**src/rtl/dco_nco_bank_pkg.sv**
```systemverilog
// Shared types and default widths for the multi-channel NCO bank.
package dco_pkg;
  localparam int MODE_W       = 2;
  localparam int DEF_CODE_W   = 8;
  localparam int DEF_ACC_W    = 12;
  localparam int DEF_CHANNELS = 2;

  typedef enum logic [MODE_W-1:0] {
    MODE_OFF     = 2'b00,
    MODE_SQUARE  = 2'b01,
    MODE_PULSE   = 2'b10,
    MODE_ONESHOT = 2'b11
  } mode_t;
endpackage

```
**src/rtl/dco_nco_bank_if.sv**
```systemverilog
// Write port plus oscillator outputs of the NCO bank.
interface dco_nco_bank_if
  import dco_pkg::*;
#(
  parameter int CODE_W   = DEF_CODE_W,
  parameter int CHANNELS = DEF_CHANNELS
);
  localparam int CH_W = (CHANNELS > 1) ? $clog2(CHANNELS) : 1;

  logic                wr_valid;
  logic                wr_ready;
  logic [CH_W-1:0]     wr_ch;
  logic [CODE_W-1:0]   wr_code;
  mode_t               wr_mode;
  logic [CHANNELS-1:0] osc_out;
  logic [CHANNELS-1:0] wrap_pulse;

  modport master (output wr_valid, wr_ch, wr_code, wr_mode,
                  input  wr_ready, osc_out, wrap_pulse);
  modport slave  (input  wr_valid, wr_ch, wr_code, wr_mode,
                  output wr_ready, osc_out, wrap_pulse);
endinterface

```
**src/rtl/dco_nco_bank_channel.sv**
```systemverilog
// One NCO channel: phase accumulator, shadowed retune registers and
// registered outputs. Retunes land only on a wrap (or while idle) so the
// output never produces a runt period.
module dco_nco_channel
  import dco_pkg::*;
#(
  parameter int CODE_W = DEF_CODE_W,
  parameter int ACC_W  = DEF_ACC_W
) (
  input  logic              clk,
  input  logic              rst_n,
  input  logic              ena,
  input  logic              wr_en,
  input  logic [CODE_W-1:0] wr_code,
  input  mode_t             wr_mode,
  output logic              pending,
  output logic              osc_out,
  output logic              wrap_pulse
);
  logic [ACC_W-1:0]  acc, acc_nxt;
  logic [CODE_W-1:0] code, code_nxt, shadow_code;
  mode_t             mode, mode_nxt, shadow_mode;
  logic [ACC_W:0]    sum;
  logic              running, wrap, apply, osc_nxt;

  assign running = ena && (mode != MODE_OFF) && (code != '0);
  assign sum     = {1'b0, acc} + {{(ACC_W+1-CODE_W){1'b0}}, code};
  assign wrap    = running && sum[ACC_W];
  // Idle channels take the shadow at once so code 0 / OFF / ena=0 never deadlock.
  assign apply   = pending && (wrap || !running);

  // Next-state accumulator, active settings and output bit.
  always_comb begin
    acc_nxt  = running ? sum[ACC_W-1:0] : acc;
    code_nxt = code;
    mode_nxt = mode;
    osc_nxt  = osc_out;
    if (apply) begin
      code_nxt = shadow_code;
      mode_nxt = shadow_mode;
      // Starting from OFF or arming a one-shot begins at a known phase.
      if (mode == MODE_OFF || shadow_mode == MODE_ONESHOT) acc_nxt = '0;
    end else if (mode == MODE_ONESHOT && wrap) begin
      mode_nxt = MODE_OFF;
    end
    if (running) begin
      unique case (mode)
        MODE_SQUARE:  osc_nxt = acc_nxt[ACC_W-1];
        MODE_PULSE:   osc_nxt = wrap;
        MODE_ONESHOT: osc_nxt = wrap ? 1'b0 : acc_nxt[ACC_W-1];
        default:      osc_nxt = 1'b0;
      endcase
    end else if (mode == MODE_OFF) begin
      osc_nxt = 1'b0;
    end
  end

  // Active state and registered outputs.
  always_ff @(posedge clk or negedge rst_n) begin
    if (!rst_n) begin
      acc        <= '0;
      code       <= '0;
      mode       <= MODE_OFF;
      osc_out    <= 1'b0;
      wrap_pulse <= 1'b0;
    end else begin
      acc        <= acc_nxt;
      code       <= code_nxt;
      mode       <= mode_nxt;
      osc_out    <= osc_nxt;
      wrap_pulse <= wrap;
    end
  end

  // Shadow registers; a write can only be accepted while nothing is pending,
  // so accept and apply never collide.
  always_ff @(posedge clk or negedge rst_n) begin
    if (!rst_n) begin
      shadow_code <= '0;
      shadow_mode <= MODE_OFF;
      pending     <= 1'b0;
    end else if (wr_en) begin
      shadow_code <= wr_code;
      shadow_mode <= wr_mode;
      pending     <= 1'b1;
    end else if (apply) begin
      pending     <= 1'b0;
    end
  end
endmodule

```
**src/rtl/dco_nco_bank.sv**
```systemverilog
// Multi-channel NCO bank: write decode and ready mux around an array of
// independent channels.
module dco_nco_bank
  import dco_pkg::*;
#(
  parameter int CODE_W   = DEF_CODE_W,
  parameter int ACC_W    = DEF_ACC_W,
  parameter int CHANNELS = DEF_CHANNELS
) (
  input  logic           clk,
  input  logic           rst_n,
  input  logic           ena,
  dco_nco_bank_if.slave  bus
);
  localparam int CH_W = (CHANNELS > 1) ? $clog2(CHANNELS) : 1;

  logic [CHANNELS-1:0] pending, wr_en, osc, wrp;
  logic                in_range, ready;

  // Writes to channels that do not exist are swallowed with ready high.
  assign in_range     = int'(bus.wr_ch) < CHANNELS;
  assign ready        = in_range ? !pending[bus.wr_ch] : 1'b1;
  assign bus.wr_ready = ready;
  assign bus.osc_out  = osc;
  assign bus.wrap_pulse = wrp;

  for (genvar i = 0; i < CHANNELS; i++) begin : g_ch
    assign wr_en[i] = bus.wr_valid && ready && (bus.wr_ch == CH_W'(i));

    dco_nco_channel #(.CODE_W(CODE_W), .ACC_W(ACC_W)) u_ch (
      .clk        (clk),
      .rst_n      (rst_n),
      .ena        (ena),
      .wr_en      (wr_en[i]),
      .wr_code    (bus.wr_code),
      .wr_mode    (bus.wr_mode),
      .pending    (pending[i]),
      .osc_out    (osc[i]),
      .wrap_pulse (wrp[i])
    );
  end
endmodule
```
**src/flat_wrapper.sv**
```systemverilog
// flat-port wrapper written by rule: the top's interface ports become plain ports
module dco_nco_bank_flat import dco_pkg::*;
#(
  parameter int CODE_W   = DEF_CODE_W,
  parameter int ACC_W    = DEF_ACC_W,
  parameter int CHANNELS = DEF_CHANNELS
)
  (clk, rst_n, ena, bus_wr_valid, bus_wr_ch, bus_wr_code, bus_wr_mode, bus_wr_ready, bus_osc_out, bus_wrap_pulse);
  dco_nco_bank_if #(.CODE_W(CODE_W), .CHANNELS(CHANNELS)) bus_i ();
  input  logic clk;
  input  logic rst_n;
  input  logic ena;
  input wire logic [$bits(bus_i.wr_valid)-1:0] bus_wr_valid;
  input wire logic [$bits(bus_i.wr_ch)-1:0] bus_wr_ch;
  input wire logic [$bits(bus_i.wr_code)-1:0] bus_wr_code;
  input wire logic [$bits(bus_i.wr_mode)-1:0] bus_wr_mode;
  output wire logic [$bits(bus_i.wr_ready)-1:0] bus_wr_ready;
  output wire logic [$bits(bus_i.osc_out)-1:0] bus_osc_out;
  output wire logic [$bits(bus_i.wrap_pulse)-1:0] bus_wrap_pulse;
  assign bus_i.wr_valid = bus_wr_valid;
  assign bus_i.wr_ch = bus_wr_ch;
  assign bus_i.wr_code = bus_wr_code;
  assign bus_i.wr_mode = bus_wr_mode;
  assign bus_wr_ready = bus_i.wr_ready;
  assign bus_osc_out = bus_i.osc_out;
  assign bus_wrap_pulse = bus_i.wrap_pulse;
  dco_nco_bank #(.CODE_W(CODE_W), .ACC_W(ACC_W), .CHANNELS(CHANNELS)) u_core (.clk(clk), .rst_n(rst_n), .ena(ena), .bus(bus_i));
endmodule
```
**config.mk**
```make
export PLATFORM = asap7
export DESIGN_NAME = dco_nco_bank_flat
export DESIGN_NICKNAME = d
export VERILOG_FILES = /design/src/rtl/dco_nco_bank_pkg.sv /design/src/rtl/dco_nco_bank_if.sv /design/src/rtl/dco_nco_bank_channel.sv /design/src/rtl/dco_nco_bank.sv /design/src/flat_wrapper.sv
export SDC_FILE = /design/constraint.sdc
export NUM_CORES = 1
export LEC_CHECK = 0
export BUFFER_PORTS_ARGS = -buffer_cell BUFx2_ASAP7_75t_R
export CELL_PAD_IN_SITES_DETAIL_PLACEMENT = 1
export CELL_PAD_IN_SITES_GLOBAL_PLACEMENT = 2
export CORE_ASPECT_RATIO = 0.5
export CORE_MARGIN = 2
export CORE_UTILIZATION = 43
export CORNER = TC
export DETAILED_ROUTE_END_ITERATION = 8
export PLACE_DENSITY = 0.79
export SLEW_MARGIN = 20
export SYNTH_ARGS = -nofsm -noshare
export SYNTH_HDL_FRONTEND = slang
export SYNTH_SLANG_ARGS = --single-unit
```
**constraint.sdc**
```tcl
# times in ps, capacitances in fF
create_clock -name clk -period 490 [get_ports clk]
set_clock_uncertainty 5 [all_clocks]
set_input_delay 49 -clock clk [delete_from_list [all_inputs] [get_ports clk]]
set_output_delay 49 -clock clk [all_outputs]
set_load 1 [all_outputs]
```
**asap7_excerpts/config.mk**
```make
# Excerpt of asap7/config.mk
# A value set with ?= is a default, which the design's own settings replace.
export DONT_USE_CELLS          = *x1p*_ASAP7* *xp*_ASAP7*
export DONT_USE_CELLS          += SDF* ICG*
export PLACE_DENSITY ?= 0.60
export MIN_ROUTING_LAYER       ?= M2
export MIN_CLK_ROUTING_LAYER   ?= M4
export MAX_ROUTING_LAYER       ?= M7
```
**asap7_excerpts/tech.lef**
```lef
# Excerpt of asap7/lef/asap7_tech_1x_201209.lef
LAYER M1
  TYPE ROUTING ;
  DIRECTION VERTICAL ;
  PITCH 0.036 ;
  WIDTH 0.018 ;
END M1
LAYER M2
  TYPE ROUTING ;
  DIRECTION HORIZONTAL ;
  WIDTH 0.018 ;
  PITCH 0.045 0.036 ;
END M2
LAYER M3
  TYPE ROUTING ;
  DIRECTION VERTICAL ;
  PITCH 0.036 ;
  WIDTH 0.018 ;
END M3
LAYER M4
  TYPE ROUTING ;
  DIRECTION HORIZONTAL ;
  PITCH 0.048 ;
  WIDTH 0.024 ;
END M4
LAYER M5
  TYPE ROUTING ;
  DIRECTION VERTICAL ;
  PITCH 0.048 ;
  WIDTH 0.024 ;
END M5
LAYER M6
  TYPE ROUTING ;
  DIRECTION HORIZONTAL ;
  PITCH 0.064 ;
  WIDTH 0.032 ;
END M6
LAYER M7
  TYPE ROUTING ;
  DIRECTION VERTICAL ;
  PITCH 0.064 ;
  WIDTH 0.032 ;
  TYPE ROUTING ;
  DIRECTION VERTICAL ;
END M7
# Excerpt of asap7/lef/asap7sc7p5t_28_R_1x_220121a.lef
SITE asap7sc7p5t
  CLASS CORE ;
  SIZE 0.054 BY 0.270 ;
END asap7sc7p5t
```
**asap7_excerpts/setRC.tcl**
```tcl
# Excerpt of asap7/setRC.tcl
# kohm/um and fF/um, for estimates until the routed wires are extracted.
set_layer_rc -layer M2 -resistance 4.62311E-02 -capacitance 1.84542E-01
set_layer_rc -layer M3 -resistance 3.63251E-02 -capacitance 1.53955E-01
set_layer_rc -layer M4 -resistance 2.03083E-02 -capacitance 1.89434E-01
set_layer_rc -layer M5 -resistance 1.93005E-02 -capacitance 1.71593E-01
set_layer_rc -layer M6 -resistance 1.18619E-02 -capacitance 1.76146E-01
set_layer_rc -layer M7 -resistance 1.25311E-02 -capacitance 1.47030E-01
set_wire_rc -signal -resistance 3.23151E-02 -capacitance 1.73323E-01
set_wire_rc -clock -resistance 5.13971E-02 -capacitance 1.44549E-01
```
**asap7_excerpts/cells.lib**
```liberty
/* Parts of the Liberty data used for synthesis and timing (excerpt, values as in the source).
   Cells: for some kinds of gate, the type with the most total area after synthesis (run 1). It also
   covers part of the worst setup path after synthesis (run 1). Delay tables are given for some arcs
   of that path. Where several tables fit an arc's edges, the slowest sets its delay; tables that
   set no delay on this path are left out. The other tables are samples, cut to their first index
   points. Units and nominal conditions, the same in each file, are given once. Everything else is
   left out. */
/* asap7/lib/NLDM/asap7sc7p5t_AO_RVT_TT_nldm_211120.lib.gz */
library (asap7sc7p5t_AO_RVT_TT_nldm_211120) {
  delay_model : table_lookup;
  capacitive_load_unit (1,ff);
  leakage_power_unit : "1pW";
  time_unit : "1ps";
  voltage_unit : "1V";
  nom_temperature : 25;
  nom_voltage : 0.7;
  operating_conditions (PVT_0P7V_25C) {
    process : 1;
    temperature : 25;
    voltage : 0.7;
  }
  cell (AO21x1_ASAP7_75t_R) {
    area : 0.08748;
    leakage_power () {
      value : 121.333;
    }
    pin (Y) {
      direction : output;
      function : "(A1 * A2) + (B)";
    }
    pin (A1) {
      direction : input;
      capacitance : 0.556025;
    }
    pin (A2) {
      direction : input;
      capacitance : 0.57002;
    }
    pin (B) {
      direction : input;
      capacitance : 0.570737;
    }
  }
}
/* asap7/lib/NLDM/asap7sc7p5t_INVBUF_RVT_TT_nldm_220122.lib.gz */
library (asap7sc7p5t_INVBUF_RVT_TT_nldm_211120) {
  lu_table_template (delay_template_7x7_x1) {
    variable_1 : input_net_transition;
    variable_2 : total_output_net_capacitance;
  }
  cell (BUFx6f_ASAP7_75t_R) {
    area : 0.1458;
    pin (Y) {
      direction : output;
      function : "A";
      timing () {
        related_pin : "A";
        timing_sense : positive_unate;
        timing_type : combinational;
        cell_fall (delay_template_7x7_x1) {
          index_1 ("5, 10, 20, 40, 80, 160, 320");
          index_2 ("2.88, 5.76, 11.52, 23.04, 46.08, 92.16, 184.32");
          values ( \
            "15.8558, 18.1043, 21.8641, 28.5753, 41.4033, 66.7055, 117.228", \
            "17.6858, 19.9362, 23.7036, 30.4251, 43.2495, 68.5685, 119.083", \
            "21.2604, 23.4789, 27.2467, 33.9522, 46.7578, 72.028, 122.543", \
            "27.2737, 29.6023, 33.501, 40.2615, 53.0502, 78.4474, 128.971", \
            "35.5785, 38.1133, 42.1747, 49.1103, 61.9839, 87.2891, 137.748", \
            "46.8189, 49.6562, 54.0969, 61.3466, 74.2953, 99.6163, 150.213", \
            "62.2754, 65.5446, 70.569, 78.3292, 91.6669, 116.761, 167" \
          );
        }
      }
    }
    pin (A) {
      direction : input;
      capacitance : 1.20287;
    }
  }
}
/* asap7/lib/NLDM/asap7sc7p5t_SEQ_RVT_TT_nldm_220123.lib */
library (asap7sc7p5t_SEQ_RVT_TT_nldm_220123) {
  power_lut_template (passive_power_template_7x1) {
    variable_1 : input_transition_time;
  }
  cell (DFFASRHQNx1_ASAP7_75t_R) {
    area : 0.37908;
    leakage_power () {
      value : 288.555;
    }
    pin (QN) {
      direction : output;
      function : "IQN";
    }
    pin (CLK) {
      direction : input;
      capacitance : 0.462899;
      internal_power () {
        when : "(!D * !RESETN * !SETN * !QN)";
        rise_power (passive_power_template_7x1) {
          index_1 ("5, 10, 20");
          values ( \
            "0.267014, 0.264108, 0.259228" \
          );
        }
      }
    }
    pin (D) {
      direction : input;
      capacitance : 0.561679;
    }
    pin (RESETN) {
      direction : input;
      capacitance : 0.73979;
    }
    pin (SETN) {
      direction : input;
      capacitance : 1.07945;
    }
    ff (IQN,IQNN) {
      clear : "!SETN";
      clocked_on : "CLK";
      next_state : "!D";
      preset : "!RESETN";
    }
  }
}
/* asap7/lib/NLDM/asap7sc7p5t_SIMPLE_RVT_TT_nldm_211120.lib.gz */
library (asap7sc7p5t_SIMPLE_RVT_TT_nldm_211120) {
  lu_table_template (delay_template_7x7_x1) {
    variable_1 : input_net_transition;
    variable_2 : total_output_net_capacitance;
  }
  cell (AND2x2_ASAP7_75t_R) {
    area : 0.08748;
    leakage_power () {
      value : 149.786;
    }
    pin (Y) {
      direction : output;
      function : "(A * B)";
    }
    pin (A) {
      direction : input;
      capacitance : 0.483326;
    }
    pin (B) {
      direction : input;
      capacitance : 0.526322;
    }
  }
  cell (MAJx2_ASAP7_75t_R) {
    area : 0.13122;
    pin (Y) {
      direction : output;
      function : "(A * B) + (A * C) + (B * C)";
      timing () {
        related_pin : "C";
        timing_sense : positive_unate;
        timing_type : combinational;
        when : "(!A * B)";
        cell_fall (delay_template_7x7_x1) {
          index_1 ("5, 10, 20, 40, 80, 160, 320");
          index_2 ("1.44, 2.88, 5.76, 11.52, 23.04, 46.08, 92.16");
          values ( \
            "27.1026, 30.654, 36.5086, 46.7065, 65.8418, 103.434, 178.365", \
            "28.7274, 32.2831, 38.1369, 48.3379, 67.4714, 105.066, 179.999", \
            "31.6061, 35.1627, 41.0159, 51.2183, 70.3566, 107.958, 182.889", \
            "36.8218, 40.3671, 46.2383, 56.4334, 75.5673, 113.171, 188.101", \
            "44.6411, 48.3506, 54.463, 64.8294, 84.0649, 121.66, 196.604", \
            "55.4399, 59.5234, 65.8787, 76.5576, 95.9765, 133.694, 208.677", \
            "70.453, 75.0153, 81.9651, 93.1067, 112.764, 150.518, 225.639" \
          );
        }
      }
    }
    pin (A) {
      direction : input;
      capacitance : 0.597618;
    }
    pin (B) {
      direction : input;
      capacitance : 1.12771;
    }
    pin (C) {
      direction : input;
      capacitance : 0.95901;
    }
  }
  cell (NAND2x1_ASAP7_75t_R) {
    area : 0.08748;
    leakage_power () {
      value : 91.2355;
    }
    pin (Y) {
      direction : output;
      function : "(!A) + (!B)";
    }
    pin (A) {
      direction : input;
      capacitance : 0.990183;
    }
    pin (B) {
      direction : input;
      capacitance : 0.990331;
    }
  }
  cell (OR5x1_ASAP7_75t_R) {
    area : 0.11664;
    pin (Y) {
      direction : output;
      function : "(A) + (B) + (C) + (D) + (E)";
      timing () {
        related_pin : "B";
        timing_sense : positive_unate;
        timing_type : combinational;
        cell_fall (delay_template_7x7_x1) {
          index_1 ("5, 10, 20, 40, 80, 160, 320");
          index_2 ("0.72, 1.44, 2.88, 5.76, 11.52, 23.04, 46.08");
          values ( \
            "40.2912, 44.8073, 52.0783, 63.9474, 84.4972, 122.653, 197.505", \
            "41.3453, 45.8883, 53.1285, 65.0112, 85.5596, 123.711, 198.561", \
            "43.4673, 48.015, 55.2629, 67.1346, 87.6673, 125.863, 200.691", \
            "47.8563, 52.3407, 59.5825, 71.4489, 92.0036, 130.148, 205.004", \
            "55.5851, 60.2643, 67.7799, 79.8665, 100.514, 138.732, 213.563", \
            "67.1004, 71.9537, 79.4567, 91.8224, 112.855, 151.625, 226.544", \
            "84.306, 89.5504, 97.5761, 110.228, 131.456, 170.203, 245.729" \
          );
        }
      }
    }
    pin (A) {
      direction : input;
      capacitance : 0.516661;
    }
    pin (B) {
      direction : input;
      capacitance : 0.469667;
    }
    pin (C) {
      direction : input;
      capacitance : 0.468006;
    }
    pin (D) {
      direction : input;
      capacitance : 0.468636;
    }
    pin (E) {
      direction : input;
      capacitance : 0.505944;
    }
  }
}
```
======== The excerpt's cells in the synthesized netlist (run 1) ========
cells by type
  cell type                      number  total area (um2)
  DFFASRHQNx1                    70      26.536
  AND2x2                         32      2.799
  AO21x1                         31      2.712
  NAND2x1                        26      2.274
  MAJx2                          11      1.443
  BUFx6f                         3       0.437
  OR5x1                          3       0.350
  types not in the excerpt (33)  243     25.005
  total                          419     61.557

======== Slew, load and delay along the worst setup path after synthesis (run 1) ========
No wires, ideal clock.
launch
  path type ............................... register to register
  clock arrival at the launching flip-flop .. 0.0 ps
arcs
  cell type    pins       edge in and out  input slew (ps)  fanout  load capacitance (fF)  arc delay (ps)
  DFFASRHQNx1  CLK to QN  rise to fall     0.0              1       0.53                   49.1
  BUFx2        A to Y     fall to fall     19.5             6       4.89                   30.3
  NOR2x1       A to Y     fall to rise     20.9             1       1.49                   17.1
  FAx1         CI to CON  rise to fall     25.8             2       1.96                   28.2
  MAJx2        B to Y     fall to fall     39.2             1       0.96                   37.8
  MAJx2        C to Y     fall to fall     11.6             3       1.85                   30.2
  OR5x1        B to Y     fall to fall     14.1             2       1.57                   47.4
  AND3x2       B to Y     fall to fall     22.5             4       2.66                   25.7
  OR2x2        B to Y     fall to fall     13.9             1       1.20                   24.8
  BUFx6f       A to Y     fall to fall     11.3             9       8.09                   21.9
  OA211x2      B to Y     fall to fall     13.9             1       0.57                   35.7
  AO21x2       B to Y     fall to fall     12.6             1       0.56                   25.2
at the end point
  data arrival time ....................... 373.3 ps
  data required time ...................... 476.3 ps
  setup slack ............................. 103.0 ps

==> results of run 1 <==
## cell families (layout without fill, tap and decap cells)
logic type	count (synthesis)	in the layout	share of synthesized area (%)
compound gates	107	107	19.4
xor+xnor	27	27	7.08
fa+ha+maj	13	13	3.01
buf+inv	59	75	6.30
flops	70	70	43.1
other cells	1	70	0.0711
simple gates	142	142	21.0
## area by class of cell
class,instances,area [um2]
Multi-Input combinational cell,289,31.1
Tie cell,70,3.06
Timing Repair Buffer,30,2.30
Tap cell,60,1.75
Sequential cell,70,26.5
Fill cell,934,68.8
Clock buffer,15,1.62
Inverter,30,1.31
## worst register-to-register path: cells and delay by family (launching register included)
kind | cells | stage delay (ps)
AOI/OAI and AO/OA | 2 | 72
DFF | 1 | 84
and+or+nand+nor | 4 | 142
adders and majority gates | 3 | 99
## layout by cell type (no fill, tap or decap), types with 6 or more instances in the layout
cell,n
DFFASRHQNx1,70
TIEHIx1,70
AND2x2,32
AO21x1,31
INVx1,30
BUFx2,30
NAND2x1,26
NOR2x1,18
OA21x2,18
OR3x1,17
OR2x2,15
AND3x1,15
XNOR2x2,14
AOI21x1,13
OAI21x1,13
OA211x2,12
MAJx2,11
XOR2x2,11
BUFx4,9
OR4x1,6
OA22x2,6
## Yosys cell counts, drive strengths merged (12+ instances only)
cell	instances
DFFASRHQN	70
AO21	34
AND2	33
INV	30
BUF	29
NAND2	26
NOR2	18
OA21	18
OR3	17
AND3	16
XNOR2	16
OR2	15
AOI21	13
OAI21	13
OA211	12
## through the flow
stage / hold WS (ps) / cell area (um2) / power, mW
after floorplan: 22.8 / 64.6 / 0.888
after global placement: 58.6 / 65.6 / 0.916
after global routing: 0.325 / 67.7 / 1.07
after CTS: 0.300 / 67.2 / 1.03
after detailed placement: 59.1 / 65.6 / 0.921
final: 4.06 / 67.7 / 1.03
## power groups by stage
stage	clock network (mW)	logic, mW	registers (mW)
finish	0.114	0.549	0.366
global route	0.122	0.577	0.375
CTS	0.116	0.551	0.367
detailed placement	0	0.550	0.371
global placement	0	0.546	0.371
floorplan	0	0.569	0.319
## state kept, by name, indices dropped and copies added (netlist names)
register                      cells
u_core.g_ch.u_ch.shadow_code     16
u_core.g_ch.u_ch.wrap_pulse       2
u_core.g_ch.u_ch.pending          2
u_core.g_ch.u_ch.osc_out          2
u_core.g_ch.u_ch.shadow_mode      4
u_core.g_ch.u_ch.mode             4
u_core.g_ch.u_ch.code            16
u_core.g_ch.u_ch.acc             24
## metal layers
| layer | global-route usage, % | vias to the layer above | part of all wire, % |
|---|---|---|---|
| M1 | - | 1505 | - |
| M3 | 10.7 | 113 | 49 |
| M7 | 0 | - | 0 |
| M6 | 0 | 0 | 0 |
| M2 | 12.4 | 2270 | 43 |
| M5 | 1.45 | 0 | 3.4 |
| M4 | 1.66 | 32 | 4.7 |
## how the worst max path moves through the flow
stage / startpoint / endpoint / slack, ps / depth (start not counted)
3_3_place_gp: u_core.g_ch[1].u_ch.code[0]$_DFFE_PN0P_ / u_core.g_ch[1].u_ch.mode[0]$_DFFE_PN0P_ / 90 / 9
2_1_floorplan: u_core.g_ch[1].u_ch.code[0]$_DFFE_PN0P_ / u_core.g_ch[1].u_ch.mode[0]$_DFFE_PN0P_ / 103 / 11
3_5_place_dp: u_core.g_ch[1].u_ch.code[0]$_DFFE_PN0P_ / u_core.g_ch[1].u_ch.mode[0]$_DFFE_PN0P_ / 87 / 9
6_report: u_core.g_ch[1].u_ch.code[0]$_DFFE_PN0P_ / u_core.g_ch[1].u_ch.mode[0]$_DFFE_PN0P_ / 85 / 9
4_1_cts: u_core.g_ch[1].u_ch.code[0]$_DFFE_PN0P_ / u_core.g_ch[1].u_ch.mode[0]$_DFFE_PN0P_ / 84 / 9
5_1_grt: u_core.g_ch[1].u_ch.code[0]$_DFFE_PN0P_ / u_core.g_ch[1].u_ch.mode[0]$_DFFE_PN0P_ / 74 / 9
==> impl_metrics.toml, run 1 <==
[detailed_routing]
viasPerCell = 6.95
antenna_left = 0
wl_m3_um = 539
wl_m2_um = 475
wl_m4_um = 52
first_pass_iters = 3
drc = 0
drt-total-wl_mm = 1.10
wl_per_cell_um = 1.96
initialDrtViolationCount = 94
num_vias = 3920

[pwr]
power_leakage_nw = 43.0
pwr-share-seq_pct = 35.6
p_clk_share_pct = 11.1
power.net_switching_mw = 0.400
power_density_nw_per_um2 = 15200
p_comb_share_pct = 53.3
power.internal_mw = 0.630
p_sw_share_pct = 38.8
ir_worst_vdd_mv = 2.76

[logic_synthesis]
synth_top_area_share_pct = 43.1
synthArstFlopShare_pct = 100
ys_seq_area_share_pct = 43.1
ys_warn_count = 1
synth.area.top_cells = "DFFASRHQNx1 43%, AND2x2 4.5%, AO21x1 4.4%"
ys_ff_latch = 70
post_synth.cell_area_avg_um2 = 0.147
synth.distinct_cells = 40
ys.flop_type = "DFFASRHQNx1"
syn_inst = 419
yosysTopAreaCell = "DFFASRHQNx1"
syn_area_um2 = 61.6

[setup_path]
worstReg2RegEnd = "u_core.g_ch[1].u_ch.mode[0]$_DFFE_PN0P_"
crit_required_ps = 543
timing.rr.start = "u_core.g_ch[1].u_ch.code[0]$_DFFE_PN0P_"
slowest_delay_ps = 84
cp_cell_sequence = "NOR2x1, FAx1, MAJx2, MAJx2, OR5x1, AND3x2, OR2x2, OA211x2, AO21x2"
crit_buf_inv = 0
path_class = "reg -> reg"
slowest_stage = "DFFASRHQNx1"
cp_max_fo = 9
end_kind = "flop"
cp-start-kind = "flop"
cpMostUsedCell = "MAJx2"
r2r_cells = 9
arrival_ps = 457
cpLargestDelayFamily = "simple AND/OR/NAND/NOR gates"
r2r_slack_ps = 85

[cells_and_area]
final_core_util_pct = 49.6
syn2layout_area_growth_pct = 9.95
final_cells = 564
num-nets-final = 517
antennaDiodeCount = 0
drive_above_1_share_pct = 34.1

[placed_design]
port_buffers = 19
place_hpwl_um = 811
gp_congestion = 0.535
dp_slack_ps = 86.7
dp_cells = 542

[min_path]
holdPathEnd = "u_core.g_ch[1].u_ch.shadow_mode[1]$_DFFE_PN0P_"
hold_depth = 2
min_path_type = "in -> reg"
holdCritStartpoint = "bus_wr_mode[1]"

[cts]
post_cts.repair.setup_buffers = 0
cts_hold_buf = 0
numCtsBuffers = 9
post_cts_resized = 0
htreeDepth = 3
clk_latency_ps = 63
clk_pin_slew_ps = 20
clock_sinks = 70
cts_tree = "done"
cts_buffer_depth = 2
cts_root_buf = "BUFx4"

[floorplan]
die_x_um = 20.9
die_h_um = 12.5
coreArea_um2 = 136
dieArea_um2 = 261
num_io_pins = 20
rows = 30
initial_core_util_pct = 45.1

[global_routing]
grt_max_degree = 46
grtUsageTotal_pct = 5.40
grt-ovfl-total = 0
grt_pass1_wl_mm = 1.83
grt_pass1_vias = 3686

[timing]
finalSetupViolCount = 0
finalHoldViolCount = 0
fmax_mhz = 2470
tightest_slew_ps = 212
relSlewSlack_pct = 33.8
fin_ws_ps = 85.3
rsz0062_at_grt = "false"
drv_slew = 0
post-route-period-util_pct = 82.6
period_minus_slack_ps = 405
setup-tns-final_ps = 0

[run_status]
status = "finished, final reports clean"

[flow_run]
max-cap-violations = 0
No activity file was read; power rests on OpenSTA's default activity.
==> inputs of run 2 (changes only) <==
- clock period: 490 -> 410 ps (I/O delays scaled with it)
==> impl_metrics.toml, run 2 (same netlist as run 1, synthesis figures left out) <==
[run_status]
status = "finished, final reports clean"

[cells_and_area]
antennaDiodeCount = 0
syn2layout_area_growth_pct = 12.3
max_flop_register = "u_core.g_ch.u_ch.acc"
drive_above_1_share_pct = 36.3
num-nets-final = 533
final_core_util_pct = 50.7
reg_top3 = "u_core.g_ch.u_ch.acc (24), u_core.g_ch.u_ch.code (16), u_core.g_ch.u_ch.shadow_code (16)"
largest_register_ffs = 24
final_cell_mix = "70 x DFFASRHQNx1, 70 x TIEHIx1, 34 x BUFx2, 32 x AND2x2, 31 x AO21x1"
design_area_um2 = 69.1

[detailed_routing]
antenna_left = 0
initialDrtViolationCount = 139
drc = 0
wl_per_cell_um = 1.90
first_pass_iters = 4
drt-total-wl_mm = 1.10
num_vias = 3950
viasPerCell = 6.80

[global_routing]
grt_pass1_wl_mm = 1.83
grt_max_degree = 37
m4_usage_pct = 1.67
use_m3_pct = 10.9
grt-ovfl-total = 0
grtUsageTotal_pct = 5.42
use_m2_pct = 12.3
grt.busiest_layer = "M2"
grt_pass1_vias = 3858

[placed_design]
placed_cell_area_um2 = 66.6
place_hpwl_um = 827
gp_congestion = 0.546
dp_slack_ps = 30.0
port_buffers = 19

[floorplan]
initial_core_util_pct = 45.1
dieArea_um2 = 261
die_h_um = 12.5
die_x_um = 20.9
rows = 30
coreArea_um2 = 136
num_io_pins = 20

[cts]
numCtsBuffers = 9
cts_root_buf = "BUFx4"
clk_latency_ps = 62
htreeDepth = 3
clock_sinks = 70
clk_pin_slew_ps = 22
cts_tree = "done"
cts_buffer_depth = 2

[timing]
tightest_slew_ps = 177
relSlewSlack_pct = 44.5
finalHoldViolCount = 0
period_minus_slack_ps = 387
rsz0062_at_grt = "false"
drv_slew = 0
post-route-period-util_pct = 94.4
fmax_mhz = 2580
fin_ws_ps = 22.8
setup-tns-final_ps = 0
finalSetupViolCount = 0

[min_path]
min_path_type = "in -> reg"

[pwr]
ir_worst_vdd_mv = 3.41
power_density_nw_per_um2 = 18200
power_leakage_nw = 44.8

[setup_path]
crit_required_ps = 449
arrival_ps = 426
cp-start-kind = "flop"
path_class = "reg -> reg"
end_kind = "flop"
cp_max_fo = 20

[flow_run]
max-cap-violations = 0
-- run 2: cell types whose count changed in the layout (fill, tap and decap cells not counted), sizes merged --
cell | previous run | this run
BUF | 45 | 62
-- run 2: what timing repair did --
action                                 4_1_cts  5_1_grt
hold buffers                                10        1
setup buffers                                0        0
gates resized for setup                      0        0
endpoints found under the hold margin       11        3
-- run 2: path summary, 6_finish.rpt --
check	start	to	slack [ps]	depth (start not counted)
setup / recovery	u_core.g_ch[0].u_ch.acc[0]$_DFF_PN0_	u_core.g_ch[0].u_ch.code[5]$_DFFE_PN0P_	23	9
hold / removal	bus_wr_code[4]	u_core.g_ch[1].u_ch.shadow_code[4]$_DFFE_PN0P_	11	3
setup reg to reg	u_core.g_ch[0].u_ch.acc[0]$_DFF_PN0_	u_core.g_ch[0].u_ch.code[5]$_DFFE_PN0P_	23	9
hold reg to reg	u_core.g_ch[0].u_ch.shadow_mode[0]$_DFFE_PN0P_	u_core.g_ch[0].u_ch.mode[0]$_DFFE_PN0P_	54	1
max in group asynchronous	rst_n	u_core.g_ch[1].u_ch.shadow_code[4]$_DFFE_PN0P_	278	3
min in group asynchronous	rst_n	u_core.g_ch[0].u_ch.acc[9]$_DFF_PN0_	15	2
-- run 2: per-stage QoR --
| step | hold WS (ps) | power (mW) | cells |
|---|---|---|---|
| floorplan | 14.8 | 1.06 | 488 |
| global placement | 59.4 | 1.12 | 554 |
| detailed placement | 59.4 | 1.12 | 554 |
| CTS | 0.445 | 1.26 | 580 |
| global route | 6.89 | 1.31 | 581 |
| finish | 11.2 | 1.26 | 581 |
-- run 2: final cells by class --
type                    instances  area, um2
clock buffers                  16       1.74
fillers                       933       67.3
inverters                      30       1.31
multi-input cells             289       31.1
flip-flops and latches         70       26.5
well taps                      60       1.75
tie cells                      70       3.06
repair buffers                 46       3.65
-- run 2: power breakdown --
part           switching, mW  internal, mW  leakage [nW]  total (mW)
logic                  0.303         0.396          30.6       0.700
registers              0.111         0.306          12.1       0.417
clock network         0.0677        0.0732          2.06       0.141
total                  0.482         0.775          44.8        1.26
-- run 2: per-layer routing --
metal / vias up / wire length, um
M7: - / 0
M6: 0 / 0
M5: 0 / 35
M4: 29 / 40
M3: 94 / 539
M2: 2288 / 486
M1: 1539 / -
-- run 2: worst max-delay path: stages, from the launching register on --
cell and delay [ps]:
DFFASRHQNx1 72, NOR2x1 21, FAx1 29, MAJx2 38, MAJx2 34, OR5x1 45, OA211x2 38, BUFx3 38
NAND2x1 20, OA21x2 24
==> inputs of run 3 (changes only) <==
- HOLD_SLACK_MARGIN: not set -> 12.0
==> impl_metrics.toml, run 3 (same netlist as run 1, synthesis figures left out) <==
[cells_and_area]
largest_register_ffs = 24
multiInputGateArea_um2 = 31.1
final_cells = 592
num-nets-final = 544
syn2layout_area_growth_pct = 13.6
max_flop_register = "u_core.g_ch.u_ch.acc"
reg_top3 = "u_core.g_ch.u_ch.acc (24), u_core.g_ch.u_ch.code (16), u_core.g_ch.u_ch.shadow_code (16)"
final_cell_mix = "70 x DFFASRHQNx1, 70 x TIEHIx1, 45 x BUFx2, 32 x AND2x2, 31 x AO21x1"
final_core_util_pct = 51.2
drive_above_1_share_pct = 37.6
regArea_um2 = 26.5
design_area_um2 = 69.9
fillers = 935
antennaDiodeCount = 0

[floorplan]
coreArea_um2 = 136
dieArea_um2 = 261
rows = 30
die_h_um = 12.5
die_x_um = 20.9
initial_core_util_pct = 45.1
num_io_pins = 20

[placed_design]
gp_congestion = 0.546
place_hpwl_um = 827
placed_cell_area_um2 = 66.6
port_buffers = 19
dp_slack_ps = 30.0
dp_cells = 554

[detailed_routing]
initialDrtViolationCount = 154
drc = 0
viasPerCell = 6.72
wl_m4_um = 35
wl_m2_um = 494
drt-total-wl_mm = 1.11
first_pass_iters = 4
num_vias = 3978
wl_per_cell_um = 1.88
wl_m3_um = 542
antenna_left = 0

[timing]
tightest_slew_ps = 179
holdWs_ps = 15.1
fmax_mhz = 2580
period_minus_slack_ps = 387
finalHoldViolCount = 0
rsz0062_at_grt = "false"
relSlewSlack_pct = 44.2
post-route-period-util_pct = 94.4
fin_ws_ps = 22.8
drv_slew = 0
finalSetupViolCount = 0
setup-tns-final_ps = 0

[setup_path]
cpMostUsedCell = "MAJx2"
critPathLaunch = "u_core.g_ch[0].u_ch.acc[0]$_DFF_PN0_"
cp-start-kind = "flop"
cp_cell_sequence = "NOR2x1, FAx1, MAJx2, MAJx2, OR5x1, OA211x2, BUFx3, NAND2x1, OA21x2"
slowest_delay_ps = 72
path_class = "reg -> reg"
crit_required_ps = 449
timing.rr.start = "u_core.g_ch[0].u_ch.acc[0]$_DFF_PN0_"
arrival_ps = 426
end_kind = "flop"
slowest_stage = "DFFASRHQNx1"
cp_max_fo = 20

[min_path]
min_path_type = "in -> async"

[pwr]
power_density_nw_per_um2 = 18000
power.total_mw = 1.26
pwr-share-seq_pct = 33.1
power_leakage_nw = 45.5
p_comb_share_pct = 55.7
p_sw_share_pct = 38.3
power.internal_mw = 0.777
power.net_switching_mw = 0.482
ir_worst_vdd_mv = 3.41
p_clk_share_pct = 11.2

[cts]
clock_sinks = 70
cts_buffer_depth = 2
htreeDepth = 3
post_cts.repair.setup_buffers = 0
numCtsBuffers = 9
cts_root_buf = "BUFx4"
clk_pin_slew_ps = 22
clk_latency_ps = 62
cts_tree = "done"

[flow_run]
max-cap-violations = 0

[global_routing]
grt_pass1_wl_mm = 1.86
grt_max_degree = 37
grtUsageTotal_pct = 5.49
grt-ovfl-total = 0
grt_pass1_vias = 3917

[run_status]
status = "finished, final reports clean"
## run 3: timing repair
item / in CTS / in global routing
hold buffers: 20 / 2
endpoints found under the setup margin: 0 / 0
hold endpoints to repair: 54 / 2
gates resized for setup: 0 / 0
## run 3: worst paths after layout
path / endpoint / slack, ps / cells after the start
worst max-delay path: u_core.g_ch[0].u_ch.code[5]$_DFFE_PN0P_ / 23 / 9
worst min-delay path: u_core.g_ch[0].u_ch.acc[9]$_DFF_PN0_ / 15 / 2
worst max register to register: u_core.g_ch[0].u_ch.code[5]$_DFFE_PN0P_ / 23 / 9
worst min register to register: u_core.g_ch[0].u_ch.mode[0]$_DFFE_PN0P_ / 55 / 1
max in group asynchronous: u_core.g_ch[1].u_ch.acc[3]$_DFF_PN0_ / 280 / 3
min in group clk: u_core.g_ch[0].u_ch.shadow_code[1]$_DFFE_PN0P_ / 28 / 4
## run 3: area by class of cell
class / instances / share of cell area (%)
clock buffers: 16 / 2.48
inverters: 30 / 1.88
multi-input cells: 289 / 44.5
flip-flops and latches: 70 / 37.9
well taps: 60 / 2.50
tie cells: 70 / 4.38
repair buffers: 57 / 6.36
## run 3: metal layers
| metal | share of wire (%) | vias up | track usage (%) |
|---|---|---|---|
| M7 | 0 | - | 0 |
| M6 | 0 | 0 | 0 |
| M5 | 3.4 | 0 | 1.50 |
| M4 | 3.2 | 31 | 1.67 |
| M3 | 49 | 80 | 11.1 |
| M2 | 44 | 2306 | 12.4 |
| M1 | - | 1561 | - |
## run 3: worst max-delay path, delay by kind of cell (launching register included)
kind	cells	cell delay, ps
AOI/OAI and AO/OA	2	62
adders and majority gates	3	102
buffers and inverters	1	37
DFF	1	72
and+or+nand+nor	3	86
## run 3: power groups by stage
stage          Combinational [mW]  Sequential [mW]  Clock (mW)
2_1_floorplan               0.680            0.381           0
3_3_place_gp                0.692            0.424           0
3_5_place_dp                0.698            0.423           0
4_1_cts                     0.704            0.418       0.143
5_1_grt                     0.736            0.427       0.151
6_report                    0.701            0.417       0.141
